### src/rtl/rtc_countdown_timer.sv
// Down-counting BCD MM:SS timer: load a preset, decrement once per enable strobe
// while running, flag expiry at 00:00 with a level (done) and a one-cycle pulse (expired).
module rtc_countdown_timer #(
  parameter int MAX_MIN_T = 5
) (
  input  logic       clk,
  input  logic       rst,
  input  logic       en,
  input  logic       clear,
  input  logic       load,
  input  logic       start,
  input  logic       stop,
  input  logic [3:0] ld_min_t,
  input  logic [3:0] ld_min_u,
  input  logic [3:0] ld_sec_t,
  input  logic [3:0] ld_sec_u,
  output logic [3:0] min_t,
  output logic [3:0] min_u,
  output logic [3:0] sec_t,
  output logic [3:0] sec_u,
  output logic       running,
  output logic       done,
  output logic       expired
);

  localparam logic [3:0] LP_MAX_MT = 4'(MAX_MIN_T);

  typedef enum logic [1:0] {S_IDLE, S_PAUSE, S_RUN, S_DONE} state_t;

  state_t     r_state, w_state_nxt;
  logic [3:0] r_min_t, r_min_u, r_sec_t, r_sec_u;
  logic [3:0] w_min_t_nxt, w_min_u_nxt, w_sec_t_nxt, w_sec_u_nxt;
  logic       r_expired, w_expired_nxt;

  // Saturated preset digits
  logic [3:0] w_sat_min_t, w_sat_min_u, w_sat_sec_t, w_sat_sec_u;
  logic       w_ld_zero;

  assign w_sat_min_t = (ld_min_t > LP_MAX_MT) ? LP_MAX_MT : ld_min_t;
  assign w_sat_min_u = (ld_min_u > 4'd9)      ? 4'd9      : ld_min_u;
  assign w_sat_sec_t = (ld_sec_t > 4'd5)      ? 4'd5      : ld_sec_t;
  assign w_sat_sec_u = (ld_sec_u > 4'd9)      ? 4'd9      : ld_sec_u;
  assign w_ld_zero   = ({w_sat_min_t, w_sat_min_u, w_sat_sec_t, w_sat_sec_u} == 16'h0000);

  // One-second BCD decrement with borrow ripple from seconds units upward
  logic       w_bor_su, w_bor_st, w_bor_mu, w_last;
  logic [3:0] w_dec_min_t, w_dec_min_u, w_dec_sec_t, w_dec_sec_u;

  assign w_bor_su    = (r_sec_u == 4'd0);
  assign w_dec_sec_u = w_bor_su ? 4'd9 : r_sec_u - 4'd1;
  assign w_bor_st    = w_bor_su && (r_sec_t == 4'd0);
  assign w_dec_sec_t = !w_bor_su ? r_sec_t : (r_sec_t == 4'd0) ? 4'd5 : r_sec_t - 4'd1;
  assign w_bor_mu    = w_bor_st && (r_min_u == 4'd0);
  assign w_dec_min_u = !w_bor_st ? r_min_u : (r_min_u == 4'd0) ? 4'd9 : r_min_u - 4'd1;
  assign w_dec_min_t = w_bor_mu ? r_min_t - 4'd1 : r_min_t;
  assign w_last      = ({r_min_t, r_min_u, r_sec_t, r_sec_u} == 16'h0001);

  // A command only pre-empts lower-priority ones when it applies in the current state
  always_comb begin
    w_state_nxt   = r_state;
    w_min_t_nxt   = r_min_t;
    w_min_u_nxt   = r_min_u;
    w_sec_t_nxt   = r_sec_t;
    w_sec_u_nxt   = r_sec_u;
    w_expired_nxt = 1'b0;
    if (clear) begin
      w_state_nxt = S_IDLE;
      w_min_t_nxt = 4'd0;
      w_min_u_nxt = 4'd0;
      w_sec_t_nxt = 4'd0;
      w_sec_u_nxt = 4'd0;
    end else if (load) begin
      w_state_nxt = w_ld_zero ? S_IDLE : S_PAUSE;
      w_min_t_nxt = w_sat_min_t;
      w_min_u_nxt = w_sat_min_u;
      w_sec_t_nxt = w_sat_sec_t;
      w_sec_u_nxt = w_sat_sec_u;
    end else if (stop && r_state == S_RUN) begin
      w_state_nxt = S_PAUSE;
    end else if (start && r_state == S_PAUSE) begin
      w_state_nxt = S_RUN;
    end else if (en && r_state == S_RUN) begin
      w_min_t_nxt = w_dec_min_t;
      w_min_u_nxt = w_dec_min_u;
      w_sec_t_nxt = w_dec_sec_t;
      w_sec_u_nxt = w_dec_sec_u;
      if (w_last) begin
        w_state_nxt   = S_DONE;
        w_expired_nxt = 1'b1;
      end
    end
  end

  always_ff @(posedge clk or negedge rst) begin
    if (!rst) begin
      r_state   <= S_IDLE;
      r_min_t   <= 4'd0;
      r_min_u   <= 4'd0;
      r_sec_t   <= 4'd0;
      r_sec_u   <= 4'd0;
      r_expired <= 1'b0;
    end else begin
      r_state   <= w_state_nxt;
      r_min_t   <= w_min_t_nxt;
      r_min_u   <= w_min_u_nxt;
      r_sec_t   <= w_sec_t_nxt;
      r_sec_u   <= w_sec_u_nxt;
      r_expired <= w_expired_nxt;
    end
  end

  assign min_t   = r_min_t;
  assign min_u   = r_min_u;
  assign sec_t   = r_sec_t;
  assign sec_u   = r_sec_u;
  assign running = (r_state == S_RUN);
  assign done    = (r_state == S_DONE);
  assign expired = r_expired;

endmodule
### config.mk
export PLATFORM = asap7
export DESIGN_NAME = rtc_countdown_timer
export DESIGN_NICKNAME = d
export VERILOG_FILES = /design/src/rtl/rtc_countdown_timer.sv
export SDC_FILE = /design/constraint.sdc
export NUM_CORES = 1
export LEC_CHECK = 0
export BUFFER_PORTS_ARGS = -buffer_cell BUFx2_ASAP7_75t_R
export CAP_MARGIN = 20
export CORE_UTILIZATION = 50
export CORNER = TC
export CTS_CLUSTER_SIZE = 25
export DETAILED_ROUTE_END_ITERATION = 10
export PLACE_DENSITY = 0.76
export SYNTH_ARGS = -nofsm -noshare
export SYNTH_HDL_FRONTEND = slang
export SYNTH_SLANG_ARGS = --single-unit
### constraint.sdc
# times in ps, capacitances in fF
create_clock -name clk -period 310 [get_ports clk]
set_input_delay 31 -clock clk [delete_from_list [all_inputs] [get_ports clk]]
set_output_delay 31 -clock clk [all_outputs]
set_load 1 [all_outputs]
After elaboration in Yosys (flattened, before gate mapping)
Cells that the tools add are included.

word-level totals
  register bits after elaboration = 19
  bits of input ports = 23
  output and inout port bits = 19
  logic and storage cells = 83

cells by class
  add/subtract/negate cells = 4
  magnitude comparators = 4
  eq/ne operators = 6
  multiplexer cells = 43
  reduce and logical (&&, ||, !) cells = 20

operator list
  kind                                                            number
  two-way mux 4 bit                                               30
  == test 16 x 1 -> 1 bit (second input constant)                 1
  logical NOT 16 bit                                              1
  subtractor 4 x 1 -> 4 bit (second input constant)               4
  logical NOT 4 bit                                               3
  two-way mux 2 bit                                               6
  AND reduction 4 bit                                             3
  nonzero test 3 bit                                              4
  nonzero test 5 bit                                              2
  greater-than comparator 4 x 3 -> 1 bit (second input constant)  2
  greater-than comparator 4 bit (second input constant)           2
  two-way mux 1 bit                                               7
  inequality test 3 bit (second input constant)                   2
  logical AND 1 bit                                               5
  == test 2 bit (second input constant)                           2
  AND reduction 3 bit                                             1
  == test 2 x 1 -> 1 bit (second input constant)                  1
  AND reduction 2 bit                                             1

Depth between registers and ports, before layout
Gate-level depths: netlist of run 1.

  depth after elaboration = 9
  depth in mapped cells = 5
  depth with buffers taken out = 4

Worst setup path after synthesis of run 1
No wires, ideal clock.

  path type = flip-flop to flip-flop
  start point = register r_state[0]
  end point = register r_sec_u[2], in the netlist sec_u[2]
  library setup time = 8.5 ps
  arrival = 235.1 ps
  required time = 301.5 ps
  slack = 66.4 ps
  stages on the path, launching flop included = 6
  buffers on the path = 1
  clock period less this slack = 243.6 ps
  path through = DFFASRHQNx1 > INVx1 > OR4x1 > BUFx2 > AO222x2 > OA211x2

between the ends
  cells in the longest elaborated chain, start to end = 4
  elaborated cells on any way between the ends = 9
  those cells by class = 4 x eq/ne; 5 x reduce/logical

ends and longest elaborated chain
  element                                                                              line        source
  start: declaration                                                                   30          state_t r_state, w_state_nxt;
  start signal: assignment                                                             103         r_state <= w_state_nxt;
  == test 2 x 1 -> 1 bit / == test 2 bit (equally long branches)                       80, 78, 82
  logical AND 1 bit (on tied branches)                                                 80, 78, 82
  inequality test 3 bit (no source line) / nonzero test 3 bit (equally long branches)  -
  AND reduction 3 bit (no source line) (*)                                             -
  end signal: assignment                                                               107         r_sec_u <= w_sec_u_nxt;
  end: declaration                                                                     31          logic [3:0] r_min_t, r_min_u, r_sec_t, r_sec_u;

Mark *: on every way between the ends. The rest lies on a longest branch, timed or not.
A chain may end at the register's enable or synchronous reset.

Worst setup path in the final report of run 1
  start point = register r_sec_u[1], in the netlist sec_u[1]
  end point = register r_min_t[2], in the netlist min_t[2]

between the ends
  cells in the longest elaborated chain, start to end = 5

ends and longest elaborated chain
  element                               line  source
  logical NOT 4 bit                     49    assign w_bor_su = (r_sec_u == 4'd0);
  logical AND 1 bit                     51    assign w_bor_st = w_bor_su && (r_sec_t == 4'd0);
  logical AND 1 bit                     53    assign w_bor_mu = w_bor_st && (r_min_u == 4'd0);
  nonzero test 3 bit (no source line)   -
  AND reduction 4 bit (no source line)  -
  end signal: assignment                104   r_min_t <= w_min_t_nxt;
  end: declaration                      31

Every way passes these cells.

==> impl_metrics.yaml, run 1 <==
pwr:
  switching_share_pct: 39.7
  pwr_density_cell_nw_per_um2: 6150
  p_int_mw: 0.102
  sequentialPowerShare_pct: 36.5
  pwr-share-clk_pct: 21.6
  finalPower_mw: 0.168
  peakVddDrop_mv: 1.47
  leakage_nw: 18.4
  p_sw_mw: 0.0669
  comb_power_share_pct: 41.9
global_routing:
  grt_use_m3_pct: 14.7
  grt_usage_pct: 8.26
  top_usage_layer: "M2"
  grt_max_degree: 20
  first_global_vias: 1732
  use_m4_pct: 2.32
  grt_overflow: 0
  grt_pass1_wl_um: 807
  grt_util_m2_pct: 20.3
setup_path:
  worstPathMaxFanout: 7
  cp-start-kind: "flip-flop"
  crit_path_end_kind: "flip-flop"
  cp.arrival_ps: 304
  crit_type: "reg -> reg"
  regToRegSetupSlack_ps: 39
  crit_required_ps: 343
clock_network:
  cts_buffers: 3
  cts_tree: "done"
  htree_levels: 1
  path_clk_slew_ps: 33
  cts_resized: 0
  cts_root_buffer: "BUFx2"
  clk_path_buf_depth: 2
  clk_latency_ps: 47
  clkSinkCount: 19
die:
  fp.dieH_um: 8.67
  num_io_pins: 42
  std_cell_rows: 24
  die_area_um2: 75.2
  chipWidth_um: 8.67
  fp.coreArea_um2: 43.0
  start_util_pct: 51.7
drt:
  drc_errors: 0
  via_per_inst: 6.63
  antenna_left: 0
  dr.pass1.iters: 4
  wl_um: 500
  vias: 1849
  wire_per_inst_um: 1.79
  drtIter0Drc: 38
placed_design:
  dp_hpwl_um: 392
  io_buffers: 41
  place.gp.congestion: 0.511
finish:
  drive_gt1_share_pct: 40.7
  n_fill_cell: 250
  multi_input_area_um2: 12.9
  final_nets: 255
  n_antenna_cell: 0
  syn_to_final_growth_pct: 23.0
  regArea_um2: 7.20
  final_util_pct: 63.6
yosys:
  yosysTopAreaCell: "DFFASRHQNx1"
  ys_ff_latch: 19
  syn_area_per_cell_um2: 0.130
  async_flop_share_pct: 100
  syn_area_um2: 22.3
  yosysMostFrequentCell: "INVx1"
  ys_warn_count: 1
  synth_top_area_share_pct: 32.4
  synth.distinct_cells: 37
  synth-seq-area-share_pct: 32.4
  synthFlopType: "DFFASRHQNx1"
  postSynthCellCount: 171
  synthTopCellsByArea: "DFFASRHQNx1 32%, AND2x2 5.1%, INVx1 5.1%"
  synth_commonest_cells: "26 x INVx1, 19 x DFFASRHQNx1, 13 x AND2x2"
timing:
  timing.final.crit_period_ps: 271
  tns_ps: 0
  drv_slew: 0
  fin_skew_ps: 3.91
  maxSlewHeadroom_pct: 66.6
  rsz0062_at_grt: "false"
  setup_violations: 0
  hold_violations: 0
  clock.fmax_ghz: 3.69
  worst_slew_pin_slew_ps: 107
  period_share_pct: 87.3
min_path:
  hp-class: "in -> reg"
run_status:
  status: "completed"
job:
  drv_cap: 0
## flip-flops by register name, summed over array words and instances (netlist names)
signal,flops
min_t,4
sec_t,4
min_u,4
expired,1
r_state,2
sec_u,4
## stage by stage
step	hold slack, ps	instance area [µm²]	worst slack (ps)	cells
finish	4.35	27.4	39.3	279
global route	2.37	27.4	35.4	279
CTS	3.82	27.4	41.0	279
detailed placement	46.5	27.0	41.7	274
global placement	45.7	27.0	44.3	274
floorplan	9.84	23.1	66.4	189
## cell type report
| type | instances | share of cell area, % |
|---|---|---|
| Clock buffer | 4 | 1.06 |
| Inverter | 27 | 4.37 |
| Multi-Input combinational cell | 114 | 47.0 |
| Sequential cell | 19 | 26.3 |
| Tap cell | 48 | 5.11 |
| Tie cell | 19 | 3.04 |
| Timing Repair Buffer | 48 | 13.1 |
## worst max-delay path, cell delays in order (launching register included)
cell         delay [ps]
DFFASRHQNx1          94
AND3x1               44
AND5x2               55
AO21x1               30
AO33x2               33
## kinds of logic (layout without fill, tap and decap cells)
| family | Yosys count | in the layout | synth area share (%) |
|---|---|---|---|
| AOI/OAI and AO/OA | 51 | 51 | 28.5 |
| xor gates and xnor gates | 3 | 3 | 2.16 |
| buffers and inverters | 37 | 79 | 9.63 |
| DFF | 19 | 19 | 32.4 |
| other | 1 | 19 | 0.196 |
| and+or+nand+nor | 60 | 60 | 27.2 |
## placed cells by master (no fill, tap or decap), types with 6 or more instances in the layout
cell          n
BUFx2        46
INVx1        26
DFFASRHQNx1  19
TIEHIx1      19
AND2x2       13
AO21x1       11
OA211x2       9
AND3x1        8
OR4x1         7
NAND2x1       7
BUFx3         6
## layer usage
metal  part of all wire, %  wire [µm]  up-vias
M1                       -          -      722
M2                      37        184      963
M3                      45        223      136
M4                      13         64       28
M5                     5.4         27        0
M6                       0          0        0
M7                       0          0        -
## path summary, 6_finish.rpt
path,cells past startpoint,to,startpoint
min in group asynchronous,2,r_state[0]$_DFFE_PN0P_,rst
hold reg to reg,1,sec_t[2]$_DFFE_PN0P_,sec_t[2]$_DFFE_PN0P_
setup / recovery,4,min_t[2]$_DFFE_PN0P_,sec_u[1]$_DFFE_PN0P_
hold / removal,2,r_state[1]$_DFFE_PN0P_,stop
setup reg to reg,4,min_t[2]$_DFFE_PN0P_,sec_u[1]$_DFFE_PN0P_
max in group asynchronous,2,sec_t[0]$_DFFE_PN0P_,rst
## what timing repair did
action | 4_1_cts | 5_1_grt
hold buffers | 1 | 0
hold endpoints to repair | 19 | 0
setup buffers | 0 | 0
## power by group through the flow
stage	clock, mW	sequential, mW	combinational (mW)
finish	0.0363	0.0615	0.0707
floorplan	0	0.0608	0.0544
CTS	0.0364	0.0615	0.0708
global placement	0	0.0630	0.0703
global route	0.0385	0.0619	0.0742
detailed placement	0	0.0632	0.0703
(Power assumes the default switching activity.)
==> run 2, diff against run 1 <==
--- a/config.mk
+++ b/config.mk
@@ -5,13 +5,15 @@
 export SDC_FILE = /design/constraint.sdc
 export NUM_CORES = 1
 export LEC_CHECK = 0
+export ABC_AREA = 1
 export BUFFER_PORTS_ARGS = -buffer_cell BUFx2_ASAP7_75t_R
 export CAP_MARGIN = 20
+export CORE_MARGIN = 1.2
 export CORE_UTILIZATION = 50
 export CORNER = TC
 export CTS_CLUSTER_SIZE = 25
 export DETAILED_ROUTE_END_ITERATION = 10
-export PLACE_DENSITY = 0.76
+export PLACE_DENSITY = 0.75
 export SYNTH_ARGS = -nofsm -noshare
 export SYNTH_HDL_FRONTEND = slang
 export SYNTH_SLANG_ARGS = --single-unit
==> run 2 against run 1 <==
Synthesized cell count rose by 15%. Clock power rose by 2%. Critical path depth rose by 2. Worst hold slack got worse by 2.1 ps. Combinational power rose by 64%. Cell area rose by 8.9%. Wire length fell by 1.8%. Sequential power rose by 24%. Fmax rose by 9.6%. Global-route usage fell by 1.2 points. Flip-flop and latch count did not move. Final cell count rose by 10%. Critical path type unchanged. Critical endpoint is now min_u[0]$_DFFE_PN0P_.
==> impl_metrics.yaml, run 2 <==
run_status:
  status: "completed"
setup_path:
  cp-start-kind: "flip-flop"
  regToRegSetupSlack_ps: 63
  ff2ff_path_depth: 6
  r2r-start: "sec_u[1]$_DFFE_PN0P_"
  r2r-end: "min_u[0]$_DFFE_PN0P_"
  crit_path_end_kind: "flip-flop"
  cp.arrival_ps: 290
  crit_required_ps: 353
  worstPathMaxFanout: 4
  crit_type: "reg -> reg"
clock_network:
  hold_buffers: 1
  clk_latency_ps: 47
  path_clk_slew_ps: 35
  cts_buffers: 3
  cts_root_buffer: "BUFx2"
  htree_levels: 1
  cts_resized: 0
  clkSinkCount: 19
  cts_tree: "done"
  clk_path_buf_depth: 2
  postCtsSetupRepairBufs: 0
die:
  chipWidth_um: 9.43
  fp.coreArea_um2: 47.0
  num_io_pins: 42
  die_area_um2: 88.8
  fp.dieH_um: 9.43
  std_cell_rows: 25
  start_util_pct: 52.5
drt:
  wire_per_inst_um: 1.59
  antenna_left: 0
  dr.pass1.iters: 4
  drtIter0Drc: 28
  via_per_inst: 6.22
  drc_errors: 0
  vias: 1917
  wl_um: 491
finish:
  n_antenna_cell: 0
  most-common-layout-cells: "46 x BUFx2, 29 x NAND2x1, 28 x OAI21x1"
  final_nets: 282
  fin_area_um2: 29.8
  drive_gt1_share_pct: 26.7
  syn_to_final_growth_pct: 20.9
  final_util_pct: 63.4
  final_common_cell: "BUFx2"
  fin_cells: 308
timing:
  timing.final.crit_period_ps: 247
  maxSlewHeadroom_pct: 71.7
  setup_violations: 0
  rsz0062_at_grt: "false"
  hold_violations: 0
  tns_ps: 0
  period_share_pct: 79.7
  worst_slew_pin_slew_ps: 90.6
  drv_slew: 0
  clock.fmax_ghz: 4.05
  fin_skew_ps: 4.29
yosys:
  yosysTopAreaCell: "DFFASRHQNx1"
  syn_area_um2: 24.7
  synthFlopType: "DFFASRHQNx1"
  postSynthCellCount: 197
  synthTopCellsByArea: "DFFASRHQNx1 29%, OAI21x1 13%, NAND2x1 10%"
  ys_warn_count: 1
  async_flop_share_pct: 100
  yosysMostFrequentCell: "NAND2x1"
  synth_commonest_cells: "29 x NAND2x1, 28 x OAI21x1, 24 x INVx1"
  synth-seq-area-share_pct: 29.2
  syn_area_per_cell_um2: 0.125
  ys_ff_latch: 19
  synth_top_area_share_pct: 29.2
  synth.distinct_cells: 28
pwr:
  leakage_nw: 19.0
  pwr_density_cell_nw_per_um2: 7670
  finalPower_mw: 0.229
  peakVddDrop_mv: 1.75
placed_design:
  dp.cells: 303
  io_buffers: 41
  place.gp.congestion: 0.534
  placed_area_um2: 29.5
  dp_hpwl_um: 407
global_routing:
  grt_max_degree: 20
  grt_usage_pct: 7.01
  grt_overflow: 0
  grt_pass1_wl_um: 803
  first_global_vias: 1748
min_path:
  hp-class: "in -> async"
job:
  drv_cap: 0
## run 2: cell count changes in the layout (fill, tap and decap cells not counted), sizes merged, moves of 6 or more
cell   delta
OAI21    +26
NAND2    +23
NOR2     +19
AOI21    +12
OA211     -9
AO21      -8
AND2      -7
OR4       -7
NAND3     +6
## run 2: worst max path at each step
stage	slack [ps]	start	to	cells after the start
global placement	69	sec_t[0]$_DFFE_PN0P_	min_t[0]$_DFFE_PN0P_	5
floorplan	68	r_state[1]$_DFFE_PN0P_	min_t[0]$_DFFE_PN0P_	8
detailed placement	67	sec_u[1]$_DFFE_PN0P_	min_t[2]$_DFFE_PN0P_	6
global route	50	sec_u[1]$_DFFE_PN0P_	min_u[2]$_DFFE_PN0P_	6
CTS	65	sec_t[0]$_DFFE_PN0P_	min_t[2]$_DFFE_PN0P_	5
finish	63	sec_u[1]$_DFFE_PN0P_	min_u[0]$_DFFE_PN0P_	6
## run 2: where the power goes
part | internal (mW) | switching [mW]
clock | 0.0132 | 0.0237
sequential | 0.0648 | 0.0117
combinational | 0.0448 | 0.0708
## run 2: cells by family after synthesis
logic type	share of synthesized area (%)
and+or+nand+nor	31.4
AOI/OAI and AO/OA	29.4
buffers and inverters	8.56
DFF	29.2
xor gates and xnor gates	1.30
other	0.177
## run 2: worst max-delay path, cell delays in order (launching register included)
cell and delay [ps]:
DFFASRHQNx1 82, NAND2x1 32, NOR2x1 20, NAND2x1 23
NOR2x1 32, AOI21x1 36, OAI21x1 15
## run 2: routing by layer
layer	GRT usage, %	wire, µm	up-vias
M3	12.9	224	122
M7	0	0	-
M2	16.3	192	1029
M6	0	0	0
M4	2.27	50	22
M5	2.75	23	0
M1	-	-	744
## run 2: per-stage QoR
| stage | hold slack (ps) | setup slack (ps) |
|---|---|---|
| after floorplan | 9.84 | 68.3 |
| after global placement | 46.4 | 68.8 |
| after detailed placement | 46.2 | 66.6 |
| after CTS | 4.32 | 64.8 |
| after global routing | 3.62 | 50.4 |
| final | 2.28 | 62.9 |
## run 2: cell type report
| type | count | area (µm²) |
|---|---|---|
| clock buffers | 4 | 0.292 |
| fillers | 296 | 17.2 |
| inverters | 30 | 1.40 |
| multi-input cells | 141 | 15.3 |
| flip-flops and latches | 19 | 7.20 |
| well taps | 50 | 1.46 |
| tie cells | 19 | 0.831 |
| repair buffers | 45 | 3.32 |
